<file path="config.mk">
export PLATFORM = ihp-sg13g2
export DESIGN_NAME = hazard_ctrl_flat
export DESIGN_NICKNAME = d
export VERILOG_FILES = /design/src/rtl/hazard_ctrl_if.sv /design/src/rtl/hazard_ctrl.sv /design/src/flat_wrapper.sv
export SDC_FILE = /design/constraint.sdc
export NUM_CORES = 1
export LEC_CHECK = 0
export BUFFER_PORTS_ARGS = -buffer_cell sg13g2_buf_2
export CAP_MARGIN = 5
export CELL_PAD_IN_SITES_DETAIL_PLACEMENT = 1
export CELL_PAD_IN_SITES_GLOBAL_PLACEMENT = 2
export CORE_MARGIN = 20
export CORE_UTILIZATION = 35
export CTS_CLUSTER_DIAMETER = 100
export DETAILED_ROUTE_END_ITERATION = 10
export PLACE_DENSITY_LB_ADDON = 0.1
export SYNTH_ARGS = -nofsm -noshare
export SYNTH_HDL_FRONTEND = slang
export SYNTH_SLANG_ARGS = --single-unit
</file>
<file path="constraint.sdc">
create_clock -name clk_i -period 2.15 [get_ports clk_i]
set_input_delay 0.1075 -clock clk_i [delete_from_list [all_inputs] [get_ports clk_i]]
set_output_delay 0.1075 -clock clk_i [all_outputs]
set_load 0.02 [all_outputs]
</file>
<file path="src/rtl/hazard_ctrl_if.sv">
`default_nettype none
// ============================================================================
//  Module : hazard_ctrl_if
//  Brief  : Hazard-control bundle between the ID/EX/MEM datapath and the sequencer.
//  Rev    : 1.0  initial release
// ============================================================================
interface hazard_ctrl_if #(
    parameter int CNT_W = 32
);
    logic [4:0]       id_rs_i;
    logic [4:0]       id_rt_i;
    logic             id_uses_rt_i;
    logic             idex_memRead_i;
    logic [4:0]       idex_rt_i;
    logic             branch_i;
    logic             jump_i;
    logic             mem_req_i;
    logic             mem_ready_i;
    logic             pc_write_o;
    logic             ifid_write_o;
    logic             ifid_flush_o;
    logic             idex_bubble_o;
    logic             pipe_hold_o;
    logic [CNT_W-1:0] stall_cnt_o;
    logic             timeout_o;

    modport master (
        output id_rs_i, id_rt_i, id_uses_rt_i, idex_memRead_i, idex_rt_i,
               branch_i, jump_i, mem_req_i, mem_ready_i,
        input  pc_write_o, ifid_write_o, ifid_flush_o, idex_bubble_o,
               pipe_hold_o, stall_cnt_o, timeout_o
    );

    modport slave (
        input  id_rs_i, id_rt_i, id_uses_rt_i, idex_memRead_i, idex_rt_i,
               branch_i, jump_i, mem_req_i, mem_ready_i,
        output pc_write_o, ifid_write_o, ifid_flush_o, idex_bubble_o,
               pipe_hold_o, stall_cnt_o, timeout_o
    );
endinterface
`default_nettype wire

</file>
<file path="src/rtl/hazard_ctrl.sv">
`default_nettype none
// ============================================================================
//  Module : hazard_ctrl
//  Brief  : 5-stage pipeline sequencer: load-use bubble, branch flush, memory-wait freeze.
//  Rev    : 1.0  initial release
// ============================================================================
module hazard_ctrl #(
    parameter int TIMEOUT = 16,
    parameter int CNT_W   = 32
) (
    input  wire logic    clk_i,
    input  wire logic    rst_i,
    hazard_ctrl_if.slave bus
);
    localparam int WAIT_W = $clog2(TIMEOUT + 1);
    localparam logic [WAIT_W-1:0] c_TIMEOUT = WAIT_W'(TIMEOUT);

    typedef enum logic [1:0] {
        S_RUN      = 2'd0,
        S_MEM_WAIT = 2'd1,
        S_ERROR    = 2'd2
    } state_t;

    state_t            r_state;
    logic [WAIT_W-1:0] r_wait_cnt;
    logic [CNT_W-1:0]  r_stall_cnt;

    logic w_load_use;
    logic w_mem_stall;
    logic w_pc_write;
    logic w_ifid_write;
    logic w_ifid_flush;
    logic w_idex_bubble;
    logic w_pipe_hold;

    // $0 is hardwired zero, so a load targeting it never creates a dependency
    assign w_load_use = bus.idex_memRead_i && (bus.idex_rt_i != 5'd0) &&
                        ((bus.idex_rt_i == bus.id_rs_i) ||
                         (bus.id_uses_rt_i && (bus.idex_rt_i == bus.id_rt_i)));
    assign w_mem_stall = bus.mem_req_i && !bus.mem_ready_i;

    always_comb begin
        w_pc_write    = 1'b1;
        w_ifid_write  = 1'b1;
        w_ifid_flush  = 1'b0;
        w_idex_bubble = 1'b0;
        w_pipe_hold   = 1'b0;

        if (w_mem_stall) begin
            w_pc_write   = 1'b0;
            w_ifid_write = 1'b0;
            w_pipe_hold  = 1'b1;
        end else if (w_load_use) begin
            w_pc_write    = 1'b0;
            w_ifid_write  = 1'b0;
            w_idex_bubble = 1'b1;
        end else if (bus.branch_i || bus.jump_i) begin
            w_ifid_flush = 1'b1;
        end

        // A completing wait falls through to the normal decode above
        if ((r_state == S_ERROR) || ((r_state == S_MEM_WAIT) && !bus.mem_ready_i)) begin
            w_pc_write    = 1'b0;
            w_ifid_write  = 1'b0;
            w_ifid_flush  = 1'b0;
            w_idex_bubble = 1'b0;
            w_pipe_hold   = 1'b1;
        end

        if (rst_i) begin
            w_pc_write    = 1'b0;
            w_ifid_write  = 1'b0;
            w_ifid_flush  = 1'b0;
            w_idex_bubble = 1'b0;
            w_pipe_hold   = 1'b0;
        end
    end

    always_ff @(posedge clk_i or posedge rst_i) begin
        if (rst_i) begin
            r_state     <= S_RUN;
            r_wait_cnt  <= '0;
            r_stall_cnt <= '0;
        end else begin
            if (!w_pc_write && (r_stall_cnt != {CNT_W{1'b1}})) begin
                r_stall_cnt <= r_stall_cnt + 1'b1;
            end

            case (r_state)
                S_RUN: begin
                    if (w_mem_stall) begin
                        r_state    <= S_MEM_WAIT;
                        r_wait_cnt <= WAIT_W'(1);
                    end
                end
                S_MEM_WAIT: begin
                    if (bus.mem_ready_i) begin
                        r_state <= S_RUN;
                    end else if (r_wait_cnt == c_TIMEOUT) begin
                        r_state <= S_ERROR;
                    end else begin
                        r_wait_cnt <= r_wait_cnt + 1'b1;
                    end
                end
                S_ERROR: begin
                    r_state <= S_ERROR;
                end
                default: begin
                    r_state <= S_RUN;
                end
            endcase
        end
    end

    assign bus.pc_write_o    = w_pc_write;
    assign bus.ifid_write_o  = w_ifid_write;
    assign bus.ifid_flush_o  = w_ifid_flush;
    assign bus.idex_bubble_o = w_idex_bubble;
    assign bus.pipe_hold_o   = w_pipe_hold;
    assign bus.stall_cnt_o   = rst_i ? '0 : r_stall_cnt;
    assign bus.timeout_o     = (r_state == S_ERROR) && !rst_i;

endmodule
`default_nettype wire

</file>
<file path="src/flat_wrapper.sv">
// flat-port wrapper written by rule: the top's interface ports become plain ports
module hazard_ctrl_flat 
#(
    parameter int TIMEOUT = 16,
    parameter int CNT_W   = 32
)
  (clk_i, rst_i, bus_id_rs_i, bus_id_rt_i, bus_id_uses_rt_i, bus_idex_memRead_i, bus_idex_rt_i, bus_branch_i, bus_jump_i, bus_mem_req_i, bus_mem_ready_i, bus_pc_write_o, bus_ifid_write_o, bus_ifid_flush_o, bus_idex_bubble_o, bus_pipe_hold_o, bus_stall_cnt_o, bus_timeout_o);
  hazard_ctrl_if #(.CNT_W(CNT_W)) bus_i ();
  input  wire logic clk_i;
  input  wire logic rst_i;
  input wire logic [$bits(bus_i.id_rs_i)-1:0] bus_id_rs_i;
  input wire logic [$bits(bus_i.id_rt_i)-1:0] bus_id_rt_i;
  input wire logic [$bits(bus_i.id_uses_rt_i)-1:0] bus_id_uses_rt_i;
  input wire logic [$bits(bus_i.idex_memRead_i)-1:0] bus_idex_memRead_i;
  input wire logic [$bits(bus_i.idex_rt_i)-1:0] bus_idex_rt_i;
  input wire logic [$bits(bus_i.branch_i)-1:0] bus_branch_i;
  input wire logic [$bits(bus_i.jump_i)-1:0] bus_jump_i;
  input wire logic [$bits(bus_i.mem_req_i)-1:0] bus_mem_req_i;
  input wire logic [$bits(bus_i.mem_ready_i)-1:0] bus_mem_ready_i;
  output wire logic [$bits(bus_i.pc_write_o)-1:0] bus_pc_write_o;
  output wire logic [$bits(bus_i.ifid_write_o)-1:0] bus_ifid_write_o;
  output wire logic [$bits(bus_i.ifid_flush_o)-1:0] bus_ifid_flush_o;
  output wire logic [$bits(bus_i.idex_bubble_o)-1:0] bus_idex_bubble_o;
  output wire logic [$bits(bus_i.pipe_hold_o)-1:0] bus_pipe_hold_o;
  output wire logic [$bits(bus_i.stall_cnt_o)-1:0] bus_stall_cnt_o;
  output wire logic [$bits(bus_i.timeout_o)-1:0] bus_timeout_o;
  assign bus_i.id_rs_i = bus_id_rs_i;
  assign bus_i.id_rt_i = bus_id_rt_i;
  assign bus_i.id_uses_rt_i = bus_id_uses_rt_i;
  assign bus_i.idex_memRead_i = bus_idex_memRead_i;
  assign bus_i.idex_rt_i = bus_idex_rt_i;
  assign bus_i.branch_i = bus_branch_i;
  assign bus_i.jump_i = bus_jump_i;
  assign bus_i.mem_req_i = bus_mem_req_i;
  assign bus_i.mem_ready_i = bus_mem_ready_i;
  assign bus_pc_write_o = bus_i.pc_write_o;
  assign bus_ifid_write_o = bus_i.ifid_write_o;
  assign bus_ifid_flush_o = bus_i.ifid_flush_o;
  assign bus_idex_bubble_o = bus_i.idex_bubble_o;
  assign bus_pipe_hold_o = bus_i.pipe_hold_o;
  assign bus_stall_cnt_o = bus_i.stall_cnt_o;
  assign bus_timeout_o = bus_i.timeout_o;
  hazard_ctrl #(.TIMEOUT(TIMEOUT), .CNT_W(CNT_W)) u_core (.clk_i(clk_i), .rst_i(rst_i), .bus(bus_i));
endmodule
</file>
==> results of run 1 <==
layout make-up:
type                       count  area [um^2]  area share
sequential                    39         1910       0.406
timing repair buffer          76          660       0.140
inverter                       6         32.7     0.00694
multi-input combinational    187         1960       0.417
clock inverter                 1         5.44     0.00116
clock buffer                   9          131      0.0278
worst max-delay path, delay by kind of cell, from the launching register on:
family	cells	cell delay, ns
AOI/OAI and AO/OA	2	0.48
DFF	1	0.20
buffers and inverters	1	0.23
and+or+nand+nor	3	0.46
xor gates and xnor gates	1	0.11
cells by family after synthesis:
| group | count (synthesis) |
|---|---|
| AO/OA/AOI/OAI | 18 |
| XOR/XNOR | 40 |
| buffers and inverters | 15 |
| flip-flops | 39 |
| multiplexers | 1 |
| AND/OR/NAND/NOR | 128 |
worst max path at each step:
stage / to / startpoint / cells after the start / slack [ns]
after floorplan: u_core.r_stall_cnt[3]$_DFFE_PP0P_ / rst_i / 7 / 0.54
after global placement: u_core.r_stall_cnt[21]$_DFFE_PP0P_ / bus_idex_rt_i[1] / 9 / 0.54
after detailed placement: u_core.r_stall_cnt[21]$_DFFE_PP0P_ / bus_idex_rt_i[1] / 9 / 0.55
after CTS: u_core.r_stall_cnt[10]$_DFFE_PP0P_ / u_core.r_state[1]$_DFFE_PP0P_ / 7 / 0.53
after global routing: u_core.r_stall_cnt[7]$_DFFE_PP0P_ / u_core.r_state[0]$_DFFE_PP0P_ / 7 / 0.39
final: u_core.r_stall_cnt[10]$_DFFE_PP0P_ / u_core.r_state[1]$_DFFE_PP0P_ / 7 / 0.55
routing by layer:
metal,vias to the layer above,global-route usage
Metal1,1002,-
Metal2,818,0.128
Metal3,6,0.0866
Metal4,0,0
Metal5,-,0
flip-flops by register name, indices dropped and copies added, names as in the netlist:
signal	cells
u_core.r_stall_cnt	32
u_core.r_state	2
u_core.r_wait_cnt	5
cell usage in the layout, fill, tap and decap left out, types with 3 or more instances in the layout:
cell      count
a21oi_1       3
and2_1        9
and3_1        4
buf_1        16
buf_2        60
buf_4         9
dfrbpq_1     39
inv_1         7
nand2_1      15
nand2b_1      3
nand3_1      21
nand4_1      14
nor2_1       15
nor2b_1      35
nor3_1        4
o21ai_1      11
xnor2_1      30
xor2_1       10
power by group:
group	internal (mW)	total (mW)	switching [mW]
sequential	1.09	1.15	0.0651
combinational	0.112	0.222	0.110
clock	0.155	0.309	0.154
Yosys cell counts, drive strengths merged (4+ instances only):
cell type | n | area, um^2
dfrbpq | 39 | 1910
and3 | 4 | 50.8
and2 | 9 | 81.6
nand4 | 14 | 152
xor2 | 10 | 145
buf | 9 | 74.4
xnor2 | 30 | 435
nor3 | 4 | 36.3
o21ai | 11 | 99.8
inv | 6 | 32.7
nor2b | 35 | 318
nand3 | 21 | 191
nand2 | 15 | 109
nor2 | 16 | 120
metrics by stage:
stage	setup WS [ns]	util	cell area (um^2)	instances	hold WS, ns
global placement	0.541	0.422	4570	308	0.283
CTS	0.532	0.434	4700	318	0.125
finish	0.551	0.434	4700	318	0.137
detailed placement	0.547	0.422	4570	308	0.284
floorplan	0.537	-	3980	241	0.255
global route	0.395	0.434	4700	318	0.128
==> metrics.csv, run 1 <==
stage;metric;value;unit
route;wl_metal3;3570;um
synth;synthXorXnorAreaFrac;0.146;
placement;routabilityCongestion;0.567;
finish;antenna_cells;0;
timing;setup-tns-final;0;ns
clock_network;path_clk_slew;0.04;ns
floorplan;ios;61;
critical_path;crit_path_frequent_cell;a221oi_1;
clock_network;cts_resized;0;
critical_path;r2r_setup_slack;0.55;ns
synth;ys_types;27;
critical_path;worstReg2RegEnd;u_core.r_stall_cnt[10]$_DFFE_PP0P_;
synth;yosys_most_used_dff;dfrbpq_1;
global_routing;grt_pass1_vias;2026;
floorplan;dieArea;0.0215;mm^2
route;dr.pass1.iters;4;
global_routing;grt_max_degree;9;
global_routing;grt-ovfl-total;0;
floorplan;die_h;147;um
floorplan;core_area;0.0108;mm^2
clock_network;htree_levels;3;
global_routing;grt_usage;0.0526;
floorplan;initial_core_util;0.368;
clock_network;cts_tree;done;
outcome;status;complete, no violations;
power_and_ir_drop;powerDensity;358;mW/mm^2
placement;port_buffers;60;
route;drc;0;
route;via_count;1826;
clock_network;hold_buffers;0;
synth;syn_nets;264;
critical_path;crit_slowest_cell;a221oi_1;
clock_network;post-cts-setup-buffers;0;
min_path;holdCritStartpoint;bus_mem_ready_i;
timing;setup_viol;0;
critical_path;path_cells;nor2b_1 -> a221oi_1 -> and2_1 -> a221oi_1 -> buf_1 -> nand4_1 -> xnor2_1;
min_path;min_path_type;primary input to register;
run;drv_cap;0;
timing;drv_fanout;0;
timing;period_minus_slack;1.60;ns
timing;drv_slew;0;
critical_path;crit_fanout;7;
timing;hold_viol;0;
timing;max_clock_freq;0.625;GHz
critical_path;cp-start-kind;register;
placement;dp_hpwl;6430;um
route;ant_nets;0;
critical_path;slowest_delay;0.37;ns
clock_network;clockRootBuffer;buf_4;
route;routed_via_density;5.74;
critical_path;end_kind;register;
critical_path;r2r-start;u_core.r_state[1]$_DFFE_PP0P_;
critical_path;crit_type;register to register;
route;wl_metal2;4310;um
clock_network;clk_latency;0.22;ns
min_path;min_path_cells;4;
clock_network;cts.path.max_buffers;2;
critical_path;cp.required;2.25;ns
route;top_layer;Metal4;
power_and_ir_drop;ir_drop;0.00486;V
floorplan;die-width;147;um
synth;synth_comb_area_leader;simple AND/OR/NAND/NOR gates;
min_path;min_delay_worst_endpoint;u_core.r_wait_cnt[4]$_DFFE_PP0P_;
floorplan;num_tap_cells;0;
timing;worst_slew_pin_slew;0.407;ns
timing;relSlewSlack;0.838;
critical_path;crit_arrival;1.70;ns
finish;fill_cells;768;
route;routedWlPerCell;24.9;um
power_and_ir_drop;total_power;1.69;mW
floorplan;core.rowCount;27;
critical_path;reg2regPathDepth;7;
timing;post-route-period-util;0.744;
power_and_ir_drop;leakagePower;375;nW
synth;avgSynthCellArea;16.5;um^2
synth;synth_seq_cells;39;
global_routing;grt_pass1_wl;12700;um
finish;layout.nets;342;
synth;ys_warn_count;1;
timing;worst_clock_skew;0.00456;ns
synth;syn_inst;241;
finish;final_layout_size_suffix_gt1_frac;0.223;
finish;area_growth;18.1;%
synth;synth-simple-area-share;0.298;
route;dr_wl_metal4;21;um
synth;synth_compound_area_frac;0.0451;
synth;syn_area;0.00398;mm^2
synth;synth_mux_area_frac;0.00456;
route;drt_wl_total;7900;um
route;first_iter_violations;68;
timing;rsz0062_at_grt;false;
clock_network;cts_sinks;39;
clock_network;cts_buffers;9;
global_routing;grt_antenna_before_repair;0;
synth;synth.yosys.seq_area_share;0.480;
(Power assumes the default switching activity.)
==> run 2, diff against run 1 <==
==> constraint.sdc (replaced) <==
create_clock -name clk_i -period 1.6 [get_ports clk_i]
set_input_delay 0.08 -clock clk_i [delete_from_list [all_inputs] [get_ports clk_i]]
set_output_delay 0.08 -clock clk_i [all_outputs]
set_load 0.02 [all_outputs]
==> run 2 against run 1 <==
Compared with the run above: combinational power is 57% higher; highest routed layer unchanged; critical path depth is 1 higher; wire length is 6.4% higher; sequential power is 32% higher; count of clock-buffer cells in the layout stayed put.
==> metrics.csv, run 2 (same netlist as run 1, synthesis figures left out) <==
stage;metric;value;unit;change
clock_network;cts_buffers;9;;unchanged
finish;largest-register;u_core.r_stall_cnt;;unchanged
global_routing;grt_pass1_vias;2090;;was 2026
power_and_ir_drop;leakagePower;367;nW;was 375 nW
route;top_layer;Metal4;;unchanged
placement;port_buffers;60;;unchanged
finish;area_growth;21.8;%;was 18.1%
route;wl_metal3;3770;um;was 3570 um
clock_network;cts_tree;done;;unchanged
finish;seqCellArea;0.00191;mm^2;unchanged
route;wl_metal2;4630;um;was 4310 um
floorplan;ios;61;;unchanged
timing;setup-tns-final;0;ns;unchanged
min_path;min_path_type;primary input to register;;unchanged
route;routedWlPerCell;25.1;um;was 24.9 um
finish;reg_top3;u_core.r_stall_cnt x32, u_core.r_wait_cnt x5, u_core.r_state x2;;unchanged
min_path;min_path_cells;4;;unchanged
critical_path;crit_arrival;1.35;ns;was 1.70 ns
timing;rsz0062_at_grt;false;;unchanged
global_routing;grt-ovfl-total;0;;unchanged
power_and_ir_drop;ir_drop;0.00362;V;was 0.00486 V
critical_path;worstReg2RegEnd;u_core.r_stall_cnt[27]$_DFFE_PP0P_;;was u_core.r_stall_cnt[10]$_DFFE_PP0P_
finish;fin_cells;335;;was 318
route;ant_nets;0;;unchanged
min_path;min_delay_worst_endpoint;u_core.r_wait_cnt[4]$_DFFE_PP0P_;;unchanged
finish;multi_input_area;0.00197;mm^2;was 0.00196 mm^2
clock_network;clk_latency;0.23;ns;was 0.22 ns
critical_path;r2r_setup_slack;0.20;ns;was 0.55 ns
critical_path;crit_type;register to output port;;was register to register
placement;dp_hpwl;6740;um;was 6430 um
run;drv_cap;0;;unchanged
global_routing;grt_antenna_before_repair;0;;unchanged
timing;relSlewSlack;0.867;;was 0.838
critical_path;cp.required;1.52;ns;was 2.25 ns
global_routing;grt_pass1_wl;13400;um;was 12700 um
placement;placed_area;0.00468;mm^2;was 0.00457 mm^2
finish;mostFrequentLayoutCells;buf_2 (62), dfrbpq_1 (39), nor2b_1 (35);;was buf_2 (60), dfrbpq_1 (39), nor2b_1 (35)
global_routing;grt_max_degree;9;;unchanged
clock_network;path_clk_slew;0.04;ns;about the same
floorplan;core.rowCount;27;;unchanged
timing;setup_viol;0;;unchanged
clock_network;clockRootBuffer;buf_4;;unchanged
clock_network;htree_levels;3;;unchanged
route;dr.pass1.iters;4;;unchanged
floorplan;core_area;0.0108;mm^2;unchanged
route;dr_wl_metal4;14;um;was 21 um
finish;antenna_cells;0;;unchanged
finish;final_common_cell;buf_2;;unchanged
clock_network;cts_sinks;39;;unchanged
critical_path;crit_fanout;8;;was 7
timing;period_minus_slack;1.43;ns;
placement;routabilityCongestion;0.572;;was 0.567
finish;largest_reg_flops;32;;unchanged
critical_path;cp-start-kind;register;;unchanged
timing;worst_slew_pin_slew;0.333;ns;was 0.407 ns
critical_path;r2r-start;u_core.r_stall_cnt[11]$_DFFE_PP0P_;;was u_core.r_state[1]$_DFFE_PP0P_
route;via_count;1866;;was 1826
floorplan;die-width;147;um;unchanged
timing;worst_clock_skew;0.00483;ns;was 0.00456 ns
timing;hold_viol;0;;unchanged
route;drt_wl_total;8410;um;was 7900 um
outcome;status;complete, no violations;;unchanged
floorplan;die_h;147;um;unchanged
clock_network;cts.path.max_buffers;2;;unchanged
global_routing;grt_usage;0.0555;;was 0.0526
critical_path;end_kind;output port;;was register
timing;drv_fanout;0;;unchanged
timing;drv_slew;0;;unchanged
floorplan;dieArea;0.0215;mm^2;unchanged
timing;post-route-period-util;0.896;;
timing;max_clock_freq;0.698;GHz;
route;routed_via_density;5.57;;was 5.74
route;drc;0;;unchanged
placement;place_inst;322;;was 308
route;first_iter_violations;39;;was 68
critical_path;reg2regPathDepth;6;;was 7
power_and_ir_drop;powerDensity;476;mW/mm^2;was 358 mW/mm^2
floorplan;initial_core_util;0.368;;unchanged
finish;final_area;0.00485;mm^2;was 0.00470 mm^2
min_path;holdCritStartpoint;bus_mem_ready_i;;unchanged
floorplan;num_tap_cells;0;;unchanged
finish;final_layout_size_suffix_gt1_frac;0.224;;was 0.223
finish;fill_cells;761;;was 768
finish;layout.nets;359;;was 342
## run 2: cell count changes in the layout (fill, tap and decap cells not counted), sizes merged
| cell | previous run | this run |
|---|---|---|
| buf | 85 | 102 |
## run 2: area by class of cell
cell class / count / share of cell area
clock inverter: 1 / 0.00112
inverter: 6 / 0.00674
sequential: 39 / 0.394
clock buffer: 9 / 0.0269
multi-input combinational: 187 / 0.407
timing repair buffer: 93 / 0.164
## run 2: repair_timing
| action | CTS | global route |
|---|---|---|
| hold buffers | 0 | 0 |
| setup buffers | 0 | 3 |
| endpoints found under the setup margin | 0 | 8 |
| endpoints found under the hold margin | 0 | 0 |
| gates resized for setup | 0 | 1 |
## run 2: metrics by stage
step / total power [mW] / worst slack (ns) / utilization / hold slack (ns)
after floorplan: 1.75 / 0.0145 / - / 0.227
after global placement: 1.88 / 0.0956 / 0.432 / 0.286
after detailed placement: 1.89 / 0.0400 / 0.432 / 0.287
after CTS: 2.33 / 0.0768 / 0.445 / 0.0814
after global routing: 2.41 / 0.0281 / 0.448 / 0.0849
final: 2.31 / 0.167 / 0.448 / 0.0966
## run 2: critical path, stage by stage, from the launching register on
cell	delay, ns
dfrbpq_1	0.20
nor2_2	0.06
a221oi_1	0.14
and2_1	0.14
buf_1	0.07
o21ai_1	0.16
buf_2	0.18
nor2_1	0.07
buf_2	0.10
## run 2: power by group
group | switching (mW) | internal (mW) | total (mW)
registers | 0.0615 | 1.46 | 1.52
logic | 0.180 | 0.169 | 0.349
clock network | 0.225 | 0.208 | 0.433
total | 0.466 | 1.84 | 2.31
## run 2: worst max-delay path by stage
stage | cells after the start | from | end | slack, ns
6_report | 8 | u_core.r_state[1]$_DFFE_PP0P_ | bus_ifid_flush_o | 0.17
4_1_cts | 7 | u_core.r_stall_cnt[11]$_DFFE_PP0P_ | u_core.r_stall_cnt[6]$_DFFE_PP0P_ | 0.08
3_5_place_dp | 8 | bus_idex_rt_i[4] | u_core.r_stall_cnt[10]$_DFFE_PP0P_ | 0.04
5_1_grt | 8 | u_core.r_state[1]$_DFFE_PP0P_ | bus_ifid_flush_o | 0.03
3_3_place_gp | 8 | bus_idex_rt_i[1] | u_core.r_stall_cnt[10]$_DFFE_PP0P_ | 0.1
2_1_floorplan | 7 | rst_i | u_core.r_stall_cnt[3]$_DFFE_PP0P_ | 0.01
## run 2: routing by layer
layer | vias up | global-route usage
Metal1 | 1036 | -
Metal2 | 824 | 0.141
Metal3 | 6 | 0.0878
Metal4 | 0 | 0
Metal5 | - | 0
==> run 3, diff against run 2 <==
--- a/config.mk
+++ b/config.mk
@@ -14,6 +14,7 @@
 export CTS_CLUSTER_DIAMETER = 100
 export DETAILED_ROUTE_END_ITERATION = 10
 export PLACE_DENSITY_LB_ADDON = 0.1
+export REMOVE_ABC_BUFFERS = 1
 export SYNTH_ARGS = -nofsm -noshare
 export SYNTH_HDL_FRONTEND = slang
 export SYNTH_SLANG_ARGS = --single-unit
==> run 3 against run 2 <==
Compared with the run above: clock skew fell by 0.0013 ns; utilization fell by 0.59 points; power fell by 1.3%; final area fell by 1.3%; critical path type is now register to register; largest cell class unchanged; highest routed layer unchanged.
==> metrics.csv, run 3 (same netlist as run 1, synthesis figures left out) <==
stage;metric;value;unit;change
finish;final_area;0.00478;mm^2;was 0.00485 mm^2
finish;mostFrequentLayoutCells;buf_2 (63), dfrbpq_1 (39), nor2b_1 (35);;was buf_2 (62), dfrbpq_1 (39), nor2b_1 (35)
finish;largest-register;u_core.r_stall_cnt;;unchanged
clock_network;clk_latency;0.23;ns;about the same
global_routing;grt-ovfl-total;0;;unchanged
route;routed_via_density;5.63;;was 5.57
clock_network;hold_buffers;0;;unchanged
route;first_iter_violations;74;;was 39
floorplan;initial_core_util;0.368;;unchanged
route;dr.pass1.iters;4;;unchanged
power_and_ir_drop;powerDensity;476;mW/mm^2;about the same
timing;worst_slew_pin_slew;0.275;ns;was 0.333 ns
global_routing;grt_antenna_before_repair;0;;unchanged
placement;place_inst;312;;was 322
clock_network;cts_sinks;39;;unchanged
placement;dp_hpwl;6560;um;was 6740 um
power_and_ir_drop;seqPwrFrac;0.681;;was 0.661
route;routedWlPerCell;25.1;um;about the same
route;drt_wl_total;8180;um;was 8410 um
critical_path;crit_arrival;1.53;ns;was 1.35 ns
power_and_ir_drop;p_int;1.83;mW;was 1.84 mW
critical_path;critical-path-top-delay-family;simple AND/OR/NAND/NOR gates;;was buffers and inverters
finish;largest_reg_flops;32;;unchanged
clock_network;cts_buffers;9;;unchanged
min_path;min_path_type;primary input to register;;unchanged
finish;fin_cells;326;;was 335
placement;placed_area;0.00460;mm^2;was 0.00468 mm^2
finish;final_layout_size_suffix_gt1_frac;0.233;;was 0.224
timing;period_minus_slack;1.42;ns;was 1.43 ns
clock_network;path_clk_slew;0.04;ns;about the same
route;ant_nets;0;;unchanged
timing;drv_fanout;0;;unchanged
outcome;status;complete, no violations;;unchanged
finish;final_common_cell;buf_2;;unchanged
critical_path;critPathBufInv;2;;was 3
power_and_ir_drop;ir_drop;0.00307;V;was 0.00362 V
critical_path;slowest_delay;0.24;ns;was 0.20 ns
placement;routabilityCongestion;0.496;;was 0.572
finish;antenna_cells;0;;unchanged
timing;hold_viol;0;;unchanged
finish;area_growth;20.2;%;was 21.8%
floorplan;core.rowCount;27;;unchanged
route;via_count;1835;;was 1866
finish;layout.nets;350;;was 359
critical_path;crit_fanout;8;;unchanged
run;drv_cap;0;;unchanged
global_routing;grt_usage;0.0534;;was 0.0555
power_and_ir_drop;p_clk_frac;0.187;;was 0.188
critical_path;path_cells;nand4_1 -> nor3_2 -> inv_1 -> a21oi_1 -> buf_1 -> nand4_1 -> xnor2_1;;was nor2_2 -> a221oi_1 -> and2_1 -> buf_1 -> o21ai_1 -> buf_2 -> nor2_1 -> buf_2
timing;drv_slew;0;;unchanged
global_routing;grt_pass1_vias;2023;;was 2090
timing;rsz0062_at_grt;false;;unchanged
clock_network;cts.path.max_buffers;2;;unchanged
critical_path;crit_type;register to register;;was register to output port
floorplan;dieArea;0.0215;mm^2;unchanged
timing;worst_clock_skew;0.00354;ns;was 0.00483 ns
timing;post-route-period-util;0.890;;was 0.896
floorplan;ios;61;;unchanged
power_and_ir_drop;total_power;2.28;mW;was 2.31 mW
floorplan;num_tap_cells;0;;unchanged
critical_path;cp-start-kind;register;;unchanged
floorplan;die-width;147;um;unchanged
critical_path;crit_path_frequent_cell;nand4_1;;was buf_2
floorplan;core_area;0.0108;mm^2;unchanged
critical_path;crit_slowest_cell;dfrbpq_1;;unchanged
finish;reg_top3;u_core.r_stall_cnt x32, u_core.r_wait_cnt x5, u_core.r_state x2;;unchanged
power_and_ir_drop;power.switching;450;uW;was 466 uW
critical_path;cp.required;1.71;ns;was 1.52 ns
power_and_ir_drop;sw_frac_of_total;0.198;;was 0.202
global_routing;grt_max_degree;9;;unchanged
floorplan;die_h;147;um;unchanged
clock_network;htree_levels;3;;unchanged
timing;relSlewSlack;0.890;;was 0.867
clock_network;cts_tree;done;;unchanged
timing;max_clock_freq;0.702;GHz;was 0.698 GHz
global_routing;grt_pass1_wl;12800;um;was 13400 um
power_and_ir_drop;pwr-share-comb;0.131;;was 0.151
power_and_ir_drop;leakagePower;372;nW;was 367 nW
clock_network;clockRootBuffer;buf_4;;unchanged
critical_path;end_kind;register;;was output port
timing;setup_viol;0;;unchanged
route;drc;0;;unchanged
placement;port_buffers;60;;unchanged
run 3: per-layer routing:
metal / track usage / wire length, um / part of all wire
Metal5: 0 / 0 / 0
Metal4: 0 / 20 / 0.0024
Metal3: 0.0848 / 3620 / 0.44
Metal2: 0.135 / 4540 / 0.55
run 3: cell type report:
| type | count | area (um^2) |
|---|---|---|
| fillers | 769 | 6040 |
| multi-input cells | 187 | 1980 |
| flip-flops and latches | 39 | 1910 |
| repair buffers | 84 | 724 |
| clock buffers | 9 | 131 |
| inverters | 6 | 32.7 |
| clock inverters | 1 | 5.44 |
run 3: worst paths after layout:
| check | startpoint | endpoint | slack [ns] | cells after the start |
|---|---|---|---|---|
| min | bus_mem_ready_i | u_core.r_wait_cnt[4]$_DFFE_PP0P_ | 0.1 | 4 |
| max reg2reg | u_core.r_stall_cnt[1]$_DFFE_PP0P_ | u_core.r_stall_cnt[16]$_DFFE_PP0P_ | 0.18 | 7 |
| min reg2reg | u_core.r_stall_cnt[22]$_DFFE_PP0P_ | u_core.r_stall_cnt[22]$_DFFE_PP0P_ | 0.29 | 1 |
| max in group asynchronous | rst_i | u_core.r_stall_cnt[17]$_DFFE_PP0P_ | 0.83 | 4 |
| min in group asynchronous | rst_i | u_core.r_stall_cnt[29]$_DFFE_PP0P_ | 0.24 | 2 |
| max | u_core.r_stall_cnt[1]$_DFFE_PP0P_ | u_core.r_stall_cnt[16]$_DFFE_PP0P_ | 0.18 | 7 |
run 3: power groups by stage:
stage | Sequential (mW) | Clock, mW | Combinational (mW)
3_3_place_gp | 1.57 | 0 | 0.295
5_1_grt | 1.56 | 0.477 | 0.328
4_1_cts | 1.55 | 0.442 | 0.302
3_5_place_dp | 1.57 | 0 | 0.299
2_1_floorplan | 1.54 | 0 | 0.195
6_report | 1.55 | 0.426 | 0.299
run 3: repair_timing:
action | in CTS | in global routing
endpoints found under the setup margin | 1 | 23
hold endpoints to repair | 0 | 0
setup buffers | 1 | 3
gates resized for setup | 0 | 2
run 3: tightest hold or removal path, stage by stage:
cell and delay [ns]:
buf_2 0.07, inv_1 0.04, nand3_1 0.04, o21ai_1 0.05
run 3: per-stage QoR:
stage	setup slack [ns]	hold WS, ns	TNS [ns]	util
after CTS	0.0765	0.0930	0	0.438
after floorplan	-0.0695	0.216	-0.351	-
after global placement	0.142	0.279	0	0.425
after detailed placement	0.138	0.284	0	0.425
after global routing	0.00431	0.108	0	0.442
final	0.175	0.0993	0	0.442
